===== src/rtl/tow_pkg.sv =====
// tow_pkg: shared types and constant helpers for the tug-of-war playfield.
//   state_e    - game FSM states
//   pos_width  - bits needed to index an N-LED playfield
//   center_idx - index of the centre LED of an odd-length playfield
package tow_pkg;

    typedef enum logic [1:0] {
        StPlay      = 2'd0,
        StHold      = 2'd1,
        StMatchOver = 2'd2
    } state_e;

    function automatic int unsigned pos_width(input int unsigned n);
        return (n > 2) ? unsigned'($clog2(n)) : 1;
    endfunction

    function automatic int unsigned center_idx(input int unsigned n);
        return (n - 1) / 2;
    endfunction

endpackage


===== src/rtl/tow_counter.sv =====
// tow_counter: saturating up-counter with synchronous clear.
// Ports:
//   clk   - clock
//   reset - asynchronous active-low reset (count -> 0)
//   inc   - increment by one when not saturated
//   clr   - synchronous clear, wins over inc
//   count - current value
module tow_counter #(
    parameter int unsigned WIDTH = 3
) (
    input  logic             clk,
    input  logic             reset,
    input  logic             inc,
    input  logic             clr,
    output logic [WIDTH-1:0] count
);

    always_ff @(posedge clk or negedge reset) begin
        if (!reset) begin
            count <= '0;
        end else if (clr) begin
            count <= '0;
        end else if (inc && (count != '1)) begin
            count <= count + 1'b1;
        end
    end

endmodule


===== src/rtl/tow_field.sv =====
// tow_field: tug-of-war playfield. A single lit LED is pulled toward index N_LEDS-1 by
// left_press and toward index 0 by right_press; pulling past an edge wins the round.
// After a win the edge LED is held for HOLD_CYCLES cycles, then play restarts at the
// centre, or the match ends once a player reaches WIN_SCORE.
// Ports:
//   clk, reset              - clock, asynchronous active-low reset
//   left_press, right_press - single-cycle conditioned button pulses
//   clear_match             - starts a new match while the match is over
//   leds                    - one-hot playfield
//   left_score, right_score - round wins this match
//   round_win               - one-cycle pulse following the winning edge
//   winner                  - 1 = left, 0 = right (last round winner)
//   match_over              - high while the match is over
module tow_field
    import tow_pkg::*;
#(
    parameter int unsigned N_LEDS      = 9,
    parameter int unsigned SCORE_W     = 3,
    parameter int unsigned WIN_SCORE   = 7,
    parameter int unsigned HOLD_CYCLES = 4
) (
    input  logic               clk,
    input  logic               reset,
    input  logic               left_press,
    input  logic               right_press,
    input  logic               clear_match,
    output logic [N_LEDS-1:0]  leds,
    output logic [SCORE_W-1:0] left_score,
    output logic [SCORE_W-1:0] right_score,
    output logic               round_win,
    output logic               winner,
    output logic               match_over
);

    localparam int unsigned PosW  = pos_width(N_LEDS);
    localparam int unsigned HoldW = (HOLD_CYCLES > 1) ? $clog2(HOLD_CYCLES) : 1;

    localparam logic [PosW-1:0]    Center   = PosW'(center_idx(N_LEDS));
    localparam logic [PosW-1:0]    MaxPos   = PosW'(N_LEDS - 1);
    localparam logic [HoldW-1:0]   HoldInit = HoldW'(HOLD_CYCLES - 1);
    localparam logic [SCORE_W-1:0] WinScore = SCORE_W'(WIN_SCORE);

    state_e           state;
    logic [PosW-1:0]  pos;
    logic [HoldW-1:0] hold_cnt;

    logic left_only, right_only;
    logic left_wins, right_wins;
    logic new_match, match_done;

    // Simultaneous presses cancel each other.
    assign left_only  = left_press & ~right_press;
    assign right_only = right_press & ~left_press;

    assign left_wins  = (state == StPlay) && left_only && (pos == MaxPos);
    assign right_wins = (state == StPlay) && right_only && (pos == '0);
    assign new_match  = (state == StMatchOver) && clear_match;

    // Scores are already updated when HOLD ends, so this sees the final tally.
    assign match_done = (left_score == WinScore) || (right_score == WinScore);

    always_ff @(posedge clk or negedge reset) begin
        if (!reset) begin
            state      <= StPlay;
            pos        <= Center;
            hold_cnt   <= '0;
            winner     <= 1'b0;
            round_win  <= 1'b0;
            match_over <= 1'b0;
        end else begin
            round_win <= 1'b0;
            unique case (state)
                StPlay: begin
                    if (left_wins || right_wins) begin
                        winner    <= left_wins;
                        round_win <= 1'b1;
                        hold_cnt  <= HoldInit;
                        state     <= StHold;
                    end else if (left_only) begin
                        pos <= pos + 1'b1;
                    end else if (right_only) begin
                        pos <= pos - 1'b1;
                    end
                end
                StHold: begin
                    if (hold_cnt == '0) begin
                        if (match_done) begin
                            match_over <= 1'b1;
                            state      <= StMatchOver;
                        end else begin
                            pos   <= Center;
                            state <= StPlay;
                        end
                    end else begin
                        hold_cnt <= hold_cnt - 1'b1;
                    end
                end
                StMatchOver: begin
                    if (clear_match) begin
                        pos        <= Center;
                        match_over <= 1'b0;
                        state      <= StPlay;
                    end
                end
                default: state <= StPlay;
            endcase
        end
    end

    tow_counter #(
        .WIDTH (SCORE_W)
    ) u_left_score (
        .clk   (clk),
        .reset (reset),
        .inc   (left_wins),
        .clr   (new_match),
        .count (left_score)
    );

    tow_counter #(
        .WIDTH (SCORE_W)
    ) u_right_score (
        .clk   (clk),
        .reset (reset),
        .inc   (right_wins),
        .clr   (new_match),
        .count (right_score)
    );

    always_comb begin
        leds = '0;
        for (int i = 0; i < N_LEDS; i++) begin
            leds[i] = (pos == PosW'(i));
        end
    end

endmodule


===== config.mk =====
export PLATFORM = ihp-sg13g2
export DESIGN_NAME = tow_field
export DESIGN_NICKNAME = d
export VERILOG_FILES = /design/src/rtl/tow_pkg.sv /design/src/rtl/tow_counter.sv /design/src/rtl/tow_field.sv
export SDC_FILE = /design/constraint.sdc
export NUM_CORES = 1
export LEC_CHECK = 0
export BUFFER_PORTS_ARGS = -buffer_cell sg13g2_buf_4
export CAP_MARGIN = 20
export CORE_MARGIN = 20
export CORE_UTILIZATION = 40
export CTS_CLUSTER_DIAMETER = 50
export DETAILED_ROUTE_END_ITERATION = 16
export RECOVER_POWER = 100
export REMOVE_ABC_BUFFERS = 1
export SETUP_SLACK_MARGIN = 0.15
export SLEW_MARGIN = 15
export SYNTH_ARGS = -nofsm -noshare
export SYNTH_HDL_FRONTEND = slang
export SYNTH_SLANG_ARGS = --single-unit

===== constraint.sdc =====
create_clock -name clk -period 1.6 [get_ports clk]
set_input_delay 0.16 -clock clk [delete_from_list [all_inputs] [get_ports clk]]
set_output_delay 0.16 -clock clk [all_outputs]
set_load 0.05 [all_outputs]

===== ihp-sg13g2_excerpts/config.mk =====
# From ihp-sg13g2/config.mk (excerpt)
# A value set with ?= is a default, which the design's own settings replace.
export DONT_USE_CELLS += \
sg13g2_lgcp_1 \
sg13g2_sighold \
sg13g2_slgcp_1 \
sg13g2_dfrbp_2
export MIN_ROUTING_LAYER    ?= Metal2
export MAX_ROUTING_LAYER    ?= Metal5

===== ihp-sg13g2_excerpts/tech.lef =====
# From ihp-sg13g2/lef/sg13g2_tech.lef (excerpt)
LAYER Metal1
  TYPE ROUTING ;
  DIRECTION HORIZONTAL ;
  PITCH 0.42 ;
  WIDTH 0.16 ;
END Metal1
LAYER Metal2
  TYPE ROUTING ;
  DIRECTION VERTICAL ;
  PITCH 0.48 ;
  WIDTH 0.20 ;
END Metal2
LAYER Metal3
  TYPE ROUTING ;
  DIRECTION HORIZONTAL ;
  PITCH 0.42 ;
  WIDTH 0.20 ;
END Metal3
LAYER Metal4
  TYPE ROUTING ;
  DIRECTION VERTICAL ;
  PITCH 0.48 ;
  WIDTH 0.20 ;
END Metal4
LAYER Metal5
  TYPE ROUTING ;
  DIRECTION HORIZONTAL ;
  PITCH 0.42 ;
  WIDTH 0.20 ;
END Metal5
# From ihp-sg13g2/lef/sg13g2_stdcell.lef (excerpt)
SITE CoreSite
  CLASS CORE ;
  SIZE 0.48 BY 3.78 ;
END CoreSite

===== ihp-sg13g2_excerpts/setRC.tcl =====
# From ihp-sg13g2/setRC.tcl (excerpt)
# kohm/um and pF/um, for estimates until the routed wires are extracted.
set_layer_rc -layer Metal2 -resistance 2.53519E-03 -capacitance 1.69121E-04
set_layer_rc -layer Metal3 -resistance 1.54329E-03 -capacitance 1.82832E-04
set_layer_rc -layer Metal4 -resistance 6.31424E-04 -capacitance 1.66454E-04
set_layer_rc -layer Metal5 -resistance 6.84051E-04 -capacitance 8.57431E-05
set_wire_rc -signal -resistance 2.07259E-03 -capacitance 1.73072E-04
set_wire_rc -clock -resistance 2.48603E-03 -capacitance 1.44812E-04

===== ihp-sg13g2_excerpts/cells.lib =====
/* Excerpt of the cell library that the flow read, with its values unchanged. It holds, for a
   selection of cell families, the type with the most total area after synthesis (run 1). Some cells
   of the worst setup path after synthesis (run 1) are included. Some of that path's arcs have their
   delay table, with only the index points near the path's slews and loads. The other tables are
   samples, cut to their first index points. Everything else is left out. */
/* ihp-sg13g2/lib/sg13g2_stdcell_typ_1p20V_25C.lib */
library (sg13g2_stdcell_typ_1p20V_25C) {
  delay_model : table_lookup;
  capacitive_load_unit (1,pf);
  leakage_power_unit : "1pW";
  time_unit : "1ns";
  voltage_unit : "1V";
  nom_temperature : 25;
  nom_voltage : 1.2;
  operating_conditions (sg13g2_stdcell_typ_1p20V_25C) {
    process : 1;
    temperature : 25;
    voltage : 1.2;
  }
  lu_table_template (TIMING_DELAY_7x7ds1) {
    variable_1 : input_net_transition;
    variable_2 : total_output_net_capacitance;
  }
  power_lut_template (passive_POWER_7x1ds1) {
    variable_1 : input_transition_time;
  }
  cell (sg13g2_a21oi_1) {
    area : 9.072;
    cell_leakage_power : 114.477;
    pin (Y) {
      direction : "output";
      function : "!((A1*A2)+B1)";
      max_capacitance : 0.3;
    }
    pin (A1) {
      direction : "input";
      capacitance : 0.00301392;
    }
    pin (A2) {
      direction : "input";
      capacitance : 0.00304949;
    }
    pin (B1) {
      direction : "input";
      capacitance : 0.00287829;
    }
  }
  cell (sg13g2_buf_1) {
    area : 7.2576;
    pin (X) {
      direction : "output";
      function : "A";
      max_capacitance : 0.3;
      timing () {
        related_pin : "A";
        timing_sense : positive_unate;
        timing_type : combinational;
        cell_fall (TIMING_DELAY_7x7ds1) {
          index_1 ("0.0186, 0.0966");
          index_2 ("0.0234, 0.039");
          values ( \
            "0.107891, 0.142774", \
            "0.142136, 0.177085" \
          );
        }
      }
    }
    pin (A) {
      direction : "input";
      capacitance : 0.00226339;
    }
  }
  cell (sg13g2_dfrbpq_1) {
    area : 48.9888;
    cell_leakage_power : 510.516;
    pin (Q) {
      direction : "output";
      function : "IQ";
      max_capacitance : 0.3;
      timing () {
        related_pin : "CLK";
        timing_sense : non_unate;
        timing_type : rising_edge;
        cell_fall (TIMING_DELAY_7x7ds1) {
          index_1 ("0.0186, 0.0966");
          index_2 ("0.001, 0.0234");
          values ( \
            "0.154285, 0.209118", \
            "0.191894, 0.246853" \
          );
        }
      }
    }
    pin (CLK) {
      direction : "input";
      capacitance : 0.00276968;
      internal_power () {
        rise_power (passive_POWER_7x1ds1) {
          index_1 ("0.0186, 0.0966");
          values ( \
            "0.0110468, 0.0106605" \
          );
        }
      }
    }
    pin (D) {
      direction : "input";
      capacitance : 0.00141962;
    }
    pin (RESET_B) {
      direction : "input";
      capacitance : 0.00508666;
    }
    ff (IQ,IQN) {
      clear : "RESET_B'";
      clocked_on : "CLK";
      next_state : "D";
    }
  }
  cell (sg13g2_nor2_1) {
    area : 7.2576;
    cell_leakage_power : 82.9235;
    pin (Y) {
      direction : "output";
      function : "!(A+B)";
      max_capacitance : 0.3;
    }
    pin (A) {
      direction : "input";
      capacitance : 0.00304068;
    }
    pin (B) {
      direction : "input";
      capacitance : 0.00291906;
    }
  }
  cell (sg13g2_nor4_1) {
    area : 10.8864;
    pin (Y) {
      direction : "output";
      function : "!(A+B+C+D)";
      max_capacitance : 0.3;
      timing () {
        related_pin : "C";
        timing_sense : negative_unate;
        timing_type : combinational;
        cell_rise (TIMING_DELAY_7x7ds1) {
          index_1 ("0.0186, 0.0966, 0.174, 0.3294");
          index_2 ("0.0234, 0.039, 0.0648");
          values ( \
            "0.364548, 0.54786, 0.850522", \
            "0.390387, 0.574334, 0.877756", \
            "0.414868, 0.598958, 0.902999", \
            "0.464243, 0.65016, 0.954189" \
          );
        }
      }
    }
    pin (A) {
      direction : "input";
      capacitance : 0.00298675;
    }
    pin (B) {
      direction : "input";
      capacitance : 0.003003;
    }
    pin (C) {
      direction : "input";
      capacitance : 0.00297233;
    }
    pin (D) {
      direction : "input";
      capacitance : 0.00283259;
    }
  }
  cell (sg13g2_o21ai_1) {
    area : 9.072;
    cell_leakage_power : 126.64;
    pin (Y) {
      direction : "output";
      function : "!((A1+A2)*B1)";
      max_capacitance : 0.3;
    }
    pin (A1) {
      direction : "input";
      capacitance : 0.00337155;
    }
    pin (A2) {
      direction : "input";
      capacitance : 0.0033406;
    }
    pin (B1) {
      direction : "input";
      capacitance : 0.00320963;
    }
  }
}

The excerpt's cells in the synthesized netlist (run 1)
instances and area
  library cell                   count  total area (µm²)
  dfrbpq_1                       17     832.8
  a21oi_1                        15     136.1
  nor2_1                         18     130.6
  o21ai_1                        9      81.6
  nor4_1                         3      32.7
  buf_1                          1      7.3
  types not in the excerpt (19)  62     625.9
  total                          125    1,846.9

Cell delays on the worst setup path before layout (run 1)
Ideal clock, no wire load.

launch
  path type = reg2out
  launch clock arrival = 0.0000 ns

arcs
  library cell  arc       edges         slew at the input (ns)  load capacitance (pF)  arc delay (ns)
  dfrbpq_1      CLK to Q  rise to fall  0.0000                  0.0129                 0.1744
  buf_1         A to X    fall to fall  0.0485                  0.0297                 0.1351
  nor4_1        C to Y    fall to rise  0.0988                  0.0500                 0.7044

end of the path
  data arrival time = 1.0139 ns
  required time = 1.4400 ns
  slack = 0.4261 ns

==> results of run 1 <==
-- stage by stage --
| step | hold WS [ps] | area (um2) | setup WS, ps | cells |
|---|---|---|---|---|
| floorplan | 232.0 | 1784 | 488.2 | 121 |
| global placement | 276.9 | 2146 | 481.6 | 149 |
| detailed placement | 282.6 | 2146 | 476.7 | 149 |
| CTS | 132.6 | 2208 | 368.3 | 157 |
| global route | 117.2 | 2059 | 204.4 | 157 |
| finish | 139.5 | 2059 | 311.8 | 157 |
-- layout make-up --
cell class	instances	area [um2]
Fill cell	278	2290
Multi-Input combinational cell	97	901.8
Sequential cell	17	832.8
Timing Repair Buffer	28	225.0
Clock buffer	5	45.36
Inverter	7	38.10
Clock inverter	3	16.33
-- layer usage --
| metal | up-vias | track usage [%] |
|---|---|---|
| Metal1 | 507 | - |
| Metal4 | 0 | 0 |
| Metal5 | - | 0 |
| Metal2 | 439 | 10.65 |
| Metal3 | 16 | 8.031 |
-- state kept, by name, summed over array words and instances (netlist names) --
name	cells
hold_cnt	2
match_over	1
pos	4
round_win	1
state	2
u_left_score.count	3
u_right_score.count	3
winner	1
-- how the worst max path moves through the flow --
stage,startpoint,to,depth (start not counted)
2_1_floorplan,pos[1]$_DFFE_PN0P_,leds[4],1
3_3_place_gp,pos[0]$_DFFE_PN0P_,u_right_score.count[1]$_DFFE_PN0P_,5
3_5_place_dp,pos[0]$_DFFE_PN0P_,u_right_score.count[1]$_DFFE_PN0P_,5
4_1_cts,pos[1]$_DFFE_PN0P_,leds[6],4
5_1_grt,pos[1]$_DFFE_PN0P_,leds[6],4
6_report,pos[1]$_DFFE_PN0P_,leds[6],4
-- cells by family (layout without fill, tap and decap cells) --
| group | count (synthesis) | after routing |
|---|---|---|
| simple gates | 61 | 61 |
| compound gates | 31 | 31 |
| xor+xnor | 4 | 4 |
| mux | 1 | 1 |
| flops | 17 | 17 |
| buf+inv | 11 | 43 |
-- cell usage in the layout (no fill, tap or decap) --
cell / instances
a21oi_1: 16
a221oi_1: 3
a22oi_1: 3
and2_1: 4
buf_1: 25
buf_2: 5
buf_4: 3
dfrbpq_1: 17
inv_1: 10
mux2_1: 1
nand2_1: 7
nand2b_1: 9
nand3_1: 3
nor2_1: 18
nor2b_1: 4
nor3_1: 9
nor4_1: 3
o21ai_1: 9
or2_1: 2
or3_1: 1
or4_1: 1
xnor2_1: 2
xor2_1: 2
-- where the power goes --
group          total (mW)  internal, mW  switching (mW)
Sequential          0.909         0.785           0.124
Combinational       0.774         0.243           0.531
Clock               0.163        0.0676          0.0952
Total                1.84          1.10           0.750
==> reports/results.tsv, run 1 <==
metric	value	unit
path_max_fanout	8	
synth_comb_area_leader	simple AND/OR/NAND/NOR gates	
leakage	148.2	nW
netlist_area	1847	um2
metal3_length	1.731	mm
worst-endpoint-arrival	1130	ps
drv_slew	0	
core_area	4349	um2
required	1440	ps
avgRoutedWirePerCell	22.04	um
area_growth	11.49	%
cpMaxStageDelayCell	dfrbpq_1	
drv_fanout	0	
grt_max_degree	9	
min_period	1288	ps
drc	0	
start_util	42.47	%
post-route-period-util	80.51	%
hold_buffers	0	
critPathBufInv	2	
grt_pass1_vias	939	
yosysTopAreaCell	dfrbpq_1	
synth_top_cell_area_share	45.09	%
cap_violations	0	
critical_path.most_common_cell	buf_1	
synth_ff_type	dfrbpq_1	
netlist_top_cells_count	18 x nor2_1, 17 x dfrbpq_1, 15 x a21oi_1, 9 x nor3_1, 9 x o21ai_1	
path_cells	buf_1, nand2_1, nor3_1, buf_1	
synth_warnings	1	
tritoncts	built	
crit_family	buffers and inverters	
die_area	11650	um2
drtAntennaViolNets	0	
min-delay-start	right_press	
synth_area_leaders	dfrbpq_1 45%, a21oi_1 7.4%, nor2_1 7.1%	
grt_pass1_wl	5.666	mm
cts_root_buf	buf_2	
startpoint_type	register	
synth_xor_area_share	3.144	%
power_density	895.9	nW/um2
wl_metal2	1.682	mm
max_freq	776.3	MHz
worstReg2RegEnd	u_right_score.count[1]$_DFFE_PN0P_	
outcome	finished, final reports clean	
avgSynthCellArea	14.78	um2
port_buffers	22	
r2r_slack	430	ps
finClkSkew	7.727	ps
vias	962	
clock_path_buffers	2	
drive_gt1_share	5.096	%
ys_ff_latch	17	
critPathKind	register to primary output	
synth_simple_gate_area_share	28.59	%
clkTransAtPathRegs	60	ps
hp-class	input pin to register	
end_kind	primary output	
antenna_found_initial	0	
regToRegStartpoint	pos[0]$_DFFE_PN0P_	
p_total	1.845	mW
pin_count	23	
viasPerCell	6.127	
cts_setup_buffers	0	
cts_buffers	5	
ys_seq_area_share	45.09	%
wirelength	3.461	mm
grtUsageTotal	4.598	%
row_count	17	
firstDrtPassIters	4	
die_h	108.0	um
tightest_slew	233.8	ps
tns	0	ps
grt_overflow	0	
routed.top_layer	Metal4	
synth_mux_area_share	0.9824	%
wl_metal4	48	um
tap_cells	0	
numClockSinks	17	
htree_levels	2	
clock_latency	190	ps
n_antenna_cell	0	
synth_compound_area_share	16.69	%
max_stage_delay	270	ps
peakVddDrop	0.003489	V
chipWidth	108.0	um
gp_congestion	0.5475	
nNetsFinal	161	
yosysUniqueCellTypes	25	
drt_iter0_markers	47	
min_to	winner$_DFFE_PN0P_	
relSlewSlack	90.67	%
synthesis.instances	125	
holdPathStages	2	
hold_viol	0	
setup_viol	0	
rsz0062_at_grt	false	
hpwlAfterDp	2.801	mm
synth_most_common_cell	nor2_1	
rr_worst_depth	5	
postCtsResizedCells	0	
fin_util	47.35	%
No activity file was read; power rests on OpenSTA's default activity.
==> run 2: changes to the inputs <==
==> constraint.sdc (replaced) <==
create_clock -name clk -period 1.18 [get_ports clk]
set_input_delay 0.118 -clock clk [delete_from_list [all_inputs] [get_ports clk]]
set_output_delay 0.118 -clock clk [all_outputs]
set_load 0.05 [all_outputs]
==> reports/results.tsv, run 2 (synthesized netlist as in run 1, its figures left out) <==
metric	value	unit	change
outcome	finished, final reports clean		
die_h	108.0	um	unchanged
avgRoutedWirePerCell	23.97	um	+8.7%
placed_cells	154		+3.4%
clkTransAtPathRegs	60	ps	about the same
hpwlAfterDp	2.912	mm	+3.9%
gp_congestion	0.5440		-0.64%
cpMaxStageDelayCell	dfrbpq_1		
drive_gt1_share	20.00	%	+15 points
port_buffers	22		unchanged
grt_pass1_wl	6.098	mm	+7.6%
drtAntennaViolNets	0		unchanged
chipWidth	108.0	um	unchanged
critPathKind	register to primary output		
final_cell_mix	31 x buf_1, 15 x nor2_1, 14 x a21oi_1, 14 x dfrbpq_1, 10 x buf_2		
n_fill_cell	264		-5.0%
largest_registers	pos (4), u_left_score.count (3), u_right_score.count (3)		
clock_path_buffers	2		unchanged
final-seq-area	838.3	um2	+0.65%
startpoint_type	register		
cts_root_buf	buf_2		
clock_latency	200	ps	about the same
drt_iter0_markers	78		+66%
placedInstanceArea	2183	um2	+1.7%
holdWs	100.3	ps	-39.18 ps
leakage	136.1	nW	-8.1%
wirelength	4.195	mm	+21%
stdcell_count	175		+11%
drv_fanout	0		unchanged
htree_levels	2		unchanged
max_stage_delay	190	ps	-80 ps
max_freq	948.4	MHz	
critPathBufInv	2		unchanged
tns	0	ps	unchanged
start_util	42.47	%	unchanged
area_growth	27.31	%	
core_area	4349	um2	unchanged
relSlewSlack	90.92	%	+0.25 points
hp-class	input pin to register		
metal3_length	1.884	mm	+8.8%
post-route-period-util	89.36	%	
wl_metal4	88	um	+83%
rsz0062_at_grt	true		
largest_register_ffs	4		unchanged
hold_buffers	0		unchanged
path_max_fanout	5		-3
pin_count	23		unchanged
path_cells	nand2b_2, buf_1, nor3_1, buf_2		
multi_input_area	950.7	um2	+5.4%
die_area	11650	um2	unchanged
row_count	17		unchanged
fin_area	2351	um2	+14%
cts_buffers	5		unchanged
numClockSinks	17		unchanged
viasPerCell	5.914		-3.5%
drv_slew	0		unchanged
power_density	1213	nW/um2	+35%
tightest_slew	227.6	ps	-6.190 ps
layout_commonest_cell	buf_1		
peakVddDrop	0.007050	V	+100%
largest-register	pos		
grt_pass1_vias	1011		+7.7%
crit_family	buffers and inverters		
grt_max_degree	9		unchanged
drc	0		unchanged
hold_viol	0		unchanged
setup_viol	0		unchanged
cap_violations	0		unchanged
finClkSkew	5.752	ps	-1.975 ps
end_kind	primary output		
worst-endpoint-arrival	940	ps	-190 ps
wl_metal2	2.221	mm	+32%
antenna_found_initial	0		unchanged
vias	1035		+7.6%
required	1060	ps	-380 ps
min_period	1054	ps	
nNetsFinal	179		+11%
grtUsageTotal	5.034	%	+0.44 points
grt_overflow	0		unchanged
tap_cells	0		unchanged
firstDrtPassIters	4		unchanged
tritoncts	built		
n_antenna_cell	0		unchanged
run 2: cell count changes in the layout (fill, tap and decap cells not counted), sizes merged:
| cell | previous run | this run |
|---|---|---|
| buf | 33 | 51 |
run 2: final timing paths:
| path | start | endpoint | slack [ps] | cells past startpoint |
|---|---|---|---|---|
| setup / recovery | pos[0]$_DFFE_PN0P_ | leds[0] | 130 | 4 |
| hold / removal | right_press | winner$_DFFE_PN0P_ | 100 | 2 |
| setup reg to reg | pos[0]$_DFFE_PN0P_ | pos[1]$_DFFE_PN0P_ | 130 | 6 |
| hold reg to reg | hold_cnt[1]$_DFFE_PN0P_ | hold_cnt[1]$_DFFE_PN0P_ | 300 | 1 |
| max in group asynchronous | reset | round_win$_DFF_PN0_ | 660 | 2 |
| min in group asynchronous | reset | u_left_score.count[2]$_DFFE_PN0P_ | 230 | 1 |
run 2: per-stage QoR:
step                setup WS [ps]  total power [mW]  utilization, %
floorplan                   110.2             2.022               -
global placement            91.23             2.447           50.19
CTS                         112.2             2.758           52.48
global route                49.95             3.012           54.07
finish                      125.6             2.852           54.07
detailed placement          96.51             2.468           50.19
run 2: worst register-to-register path, stage delays in order (launching register included):
cell      delay, ps
dfrbpq_1        190
nand2b_2        140
or3_1           180
o21ai_1          90
buf_1           130
a21oi_2          70
o21ai_1         120
run 2: cell type report:
type | instances | area share [%]
clock inverter | 3 | 0.6944
inverter | 7 | 1.698
sequential | 17 | 35.65
timing repair buffer | 46 | 19.60
clock buffer | 5 | 1.929
multi-input combinational | 97 | 40.43
run 2: repair_timing:
| item | in CTS | in global routing |
|---|---|---|
| resized for setup | 10 | 22 |
| pin swaps | 2 | 8 |
| setup buffers | 1 | 12 |
| setup endpoints to repair | 14 | 19 |
run 2: power by group:
group | switching (mW) | internal (mW) | total, mW
registers | 0.144 | 1.07 | 1.22
clock network | 0.143 | 0.0918 | 0.235
logic | 0.861 | 0.540 | 1.40
run 2: per-layer routing:
metal	track usage (%)	share of wire, %	vias to the layer above
Metal5	0	0	-
Metal3	8.484	45	17
Metal1	-	-	543
Metal2	12.07	53	475
Metal4	0	2.1	0
==> run 3: changes to the inputs <==
--- a/config.mk
+++ b/config.mk
@@ -7,10 +7,12 @@
 export LEC_CHECK = 0
 export BUFFER_PORTS_ARGS = -buffer_cell sg13g2_buf_4
 export CAP_MARGIN = 20
-export CORE_MARGIN = 20
-export CORE_UTILIZATION = 40
+export CORE_AREA = 20 20 83 86
 export CTS_CLUSTER_DIAMETER = 50
 export DETAILED_ROUTE_END_ITERATION = 16
+export DIE_AREA = 0 0 103 106
+export GPL_ROUTABILITY_DRIVEN = 0
+export PLACE_DENSITY = 0.74
 export RECOVER_POWER = 100
 export REMOVE_ABC_BUFFERS = 1
 export SETUP_SLACK_MARGIN = 0.15
==> reports/results.tsv, run 3 (synthesized netlist as in run 1, its figures left out) <==
metric	value	unit	change
tightest_slew	254.9	ps	+27.24 ps
tns	0	ps	unchanged
nNetsFinal	182		+1.7%
grt_pass1_wl	6.040	mm	-0.95%
drv_slew	0		unchanged
p_switching	1.180	mW	+2.8%
grtUsageTotal	5.048	%	+0.014 points
leakage	97.06	nW	-29%
drt_iter0_markers	87		+12%
pin_count	23		unchanged
setup_viol	0		unchanged
htree_levels	2		unchanged
chipWidth	103	um	-4.6%
required	1220	ps	+160 ps
die_area	10920	um2	-6.3%
final_cell_mix	33 x buf_1, 14 x nor2_1, 13 x dfrbpq_1, 12 x a21oi_1		
drc	0		unchanged
path_max_fanout	5		unchanged
stdcell_count	178		+1.7%
clock_path_buffers	2		unchanged
min_period	1087	ps	+32.69 ps
holdPathStages	2		unchanged
use_metal4	0	%	unchanged
largest_registers	pos (4), u_left_score.count (3), u_right_score.count (3)		
vias	1071		+3.5%
hpwlAfterDp	2.848	mm	-2.2%
grt_max_degree	9		unchanged
drtAntennaViolNets	0		unchanged
layout_commonest_cell	buf_1		
finClkSkew	12.41	ps	+6.662 ps
clock_latency	190	ps	about the same
viasPerCell	6.017		+1.7%
peakVddDrop	0.009546	V	+35%
n_antenna_cell	0		unchanged
antenna_found_initial	0		unchanged
cts_buffers	5		unchanged
hold_buffers	0		unchanged
die_h	106	um	-1.8%
placed_cells	154		unchanged
relSlewSlack	89.83	%	-1.1 points
pwr-share-seq	40.9	%	-1.7 points
post-route-period-util	92.13	%	+2.8 points
grt_pass1_vias	1049		+3.8%
port_buffers	22		unchanged
largest-register	pos		
n_fill_cell	201		-24%
end_kind	register		
p_comb_share	51.5	%	+2.4 points
p_int	1.795	mW	+5.4%
numClockSinks	17		unchanged
start_util	48.94	%	+6.5 points
clkTransAtPathRegs	70	ps	about the same
fin_util	65.05	%	+11 points
drive_gt1_share	23.03	%	+3.0 points
top_usage_layer	Metal2		
tritoncts	built		
core_area	3774	um2	-13%
max_freq	919.9	MHz	-3.0%
tap_cells	0		unchanged
hold_viol	0		unchanged
wl_metal4	147	um	+67%
use_metal2	13.06	%	+0.99 points
holdWs	130.4	ps	+30.09 ps
largest_register_ffs	4		unchanged
startpoint_type	register		
swShare	39.66	%	-0.58 points
drv_fanout	0		unchanged
outcome	finished, final reports clean		
grt_use_metal3	7.900	%	-0.58 points
rsz0062_at_grt	true		
clockPowerShare	7.6	%	-0.6 points
cap_violations	0		unchanged
area_growth	32.91	%	
wirelength	4.088	mm	-2.6%
avgRoutedWirePerCell	22.97	um	-4.2%
row_count	16		-1
grt_overflow	0		unchanged
power_density	1212	nW/um2	about the same
rr_worst_depth	6		unchanged
critPathKind	register to register		
worst-endpoint-arrival	1130	ps	+190 ps
cts_root_buf	buf_2		
firstDrtPassIters	4		unchanged
metal3_length	1.821	mm	-3.3%
wl_metal2	2.119	mm	-4.6%
hp-class	input pin to register		
==> run 3: stage by stage <==
| step | area [um2] | power (mW) | setup slack [ps] |
|---|---|---|---|
| global route | 2455 | 3.140 | 45.31 |
| floorplan | 1784 | 2.022 | 110.2 |
| detailed placement | 2183 | 2.459 | 87.47 |
| global placement | 2183 | 2.430 | 114.5 |
| CTS | 2302 | 2.743 | 115.7 |
| finish | 2455 | 2.976 | 92.89 |
==> run 3: power by group through the flow <==
| stage | Clock [mW] | Sequential (mW) | Combinational [mW] |
|---|---|---|---|
| floorplan | 0 | 1.37 | 0.648 |
| global route | 0.254 | 1.25 | 1.64 |
| global placement | 0 | 1.21 | 1.22 |
| detailed placement | 0 | 1.22 | 1.24 |
| finish | 0.226 | 1.22 | 1.53 |
| CTS | 0.231 | 1.21 | 1.31 |
==> run 3: final cells by class <==
class	count	area, um2	area share (%)
multi-input combinational	97	981.6	39.99
sequential	17	840.1	34.22
timing repair buffer	49	531.6	21.66
clock buffer	5	45.36	1.848
inverter	7	39.92	1.626
clock inverter	3	16.33	0.6652
==> run 3: per-layer routing <==
layer   up-vias  part of all wire (%)
Metal1      549                     -
Metal2      488                    52
Metal3       34                    45
Metal4        0                   3.6
Metal5        -                     0
==> run 3: worst max-delay path: stages (launching register included) <==
cell,delay [ps]
dfrbpq_2,210
nand2b_2,140
buf_1,110
nor4_2,160
and2_1,170
nor2_1,60
a221oi_1,90
==> run 3: repair_timing <==
item / CTS / global route
setup buffers: 6 / 10
endpoints found under the setup margin: 14 / 20
resized for setup: 6 / 36
pin swaps: 2 / 13
==> run 3: worst paths after layout <==
path                                              start                            endpoint  slack, ps
worst max-delay path                 pos[0]$_DFFE_PN0P_   u_left_score.count[1]$_DFFE_PN0P_         90
worst min-delay path                        right_press                  winner$_DFFE_PN0P_        130
worst max register to register       pos[0]$_DFFE_PN0P_   u_left_score.count[1]$_DFFE_PN0P_         90
worst min register to register  hold_cnt[1]$_DFFE_PN0P_             hold_cnt[1]$_DFFE_PN0P_        290
max in group asynchronous                         reset                 round_win$_DFF_PN0_        620
min in group asynchronous                         reset  u_right_score.count[2]$_DFFE_PN0P_        260
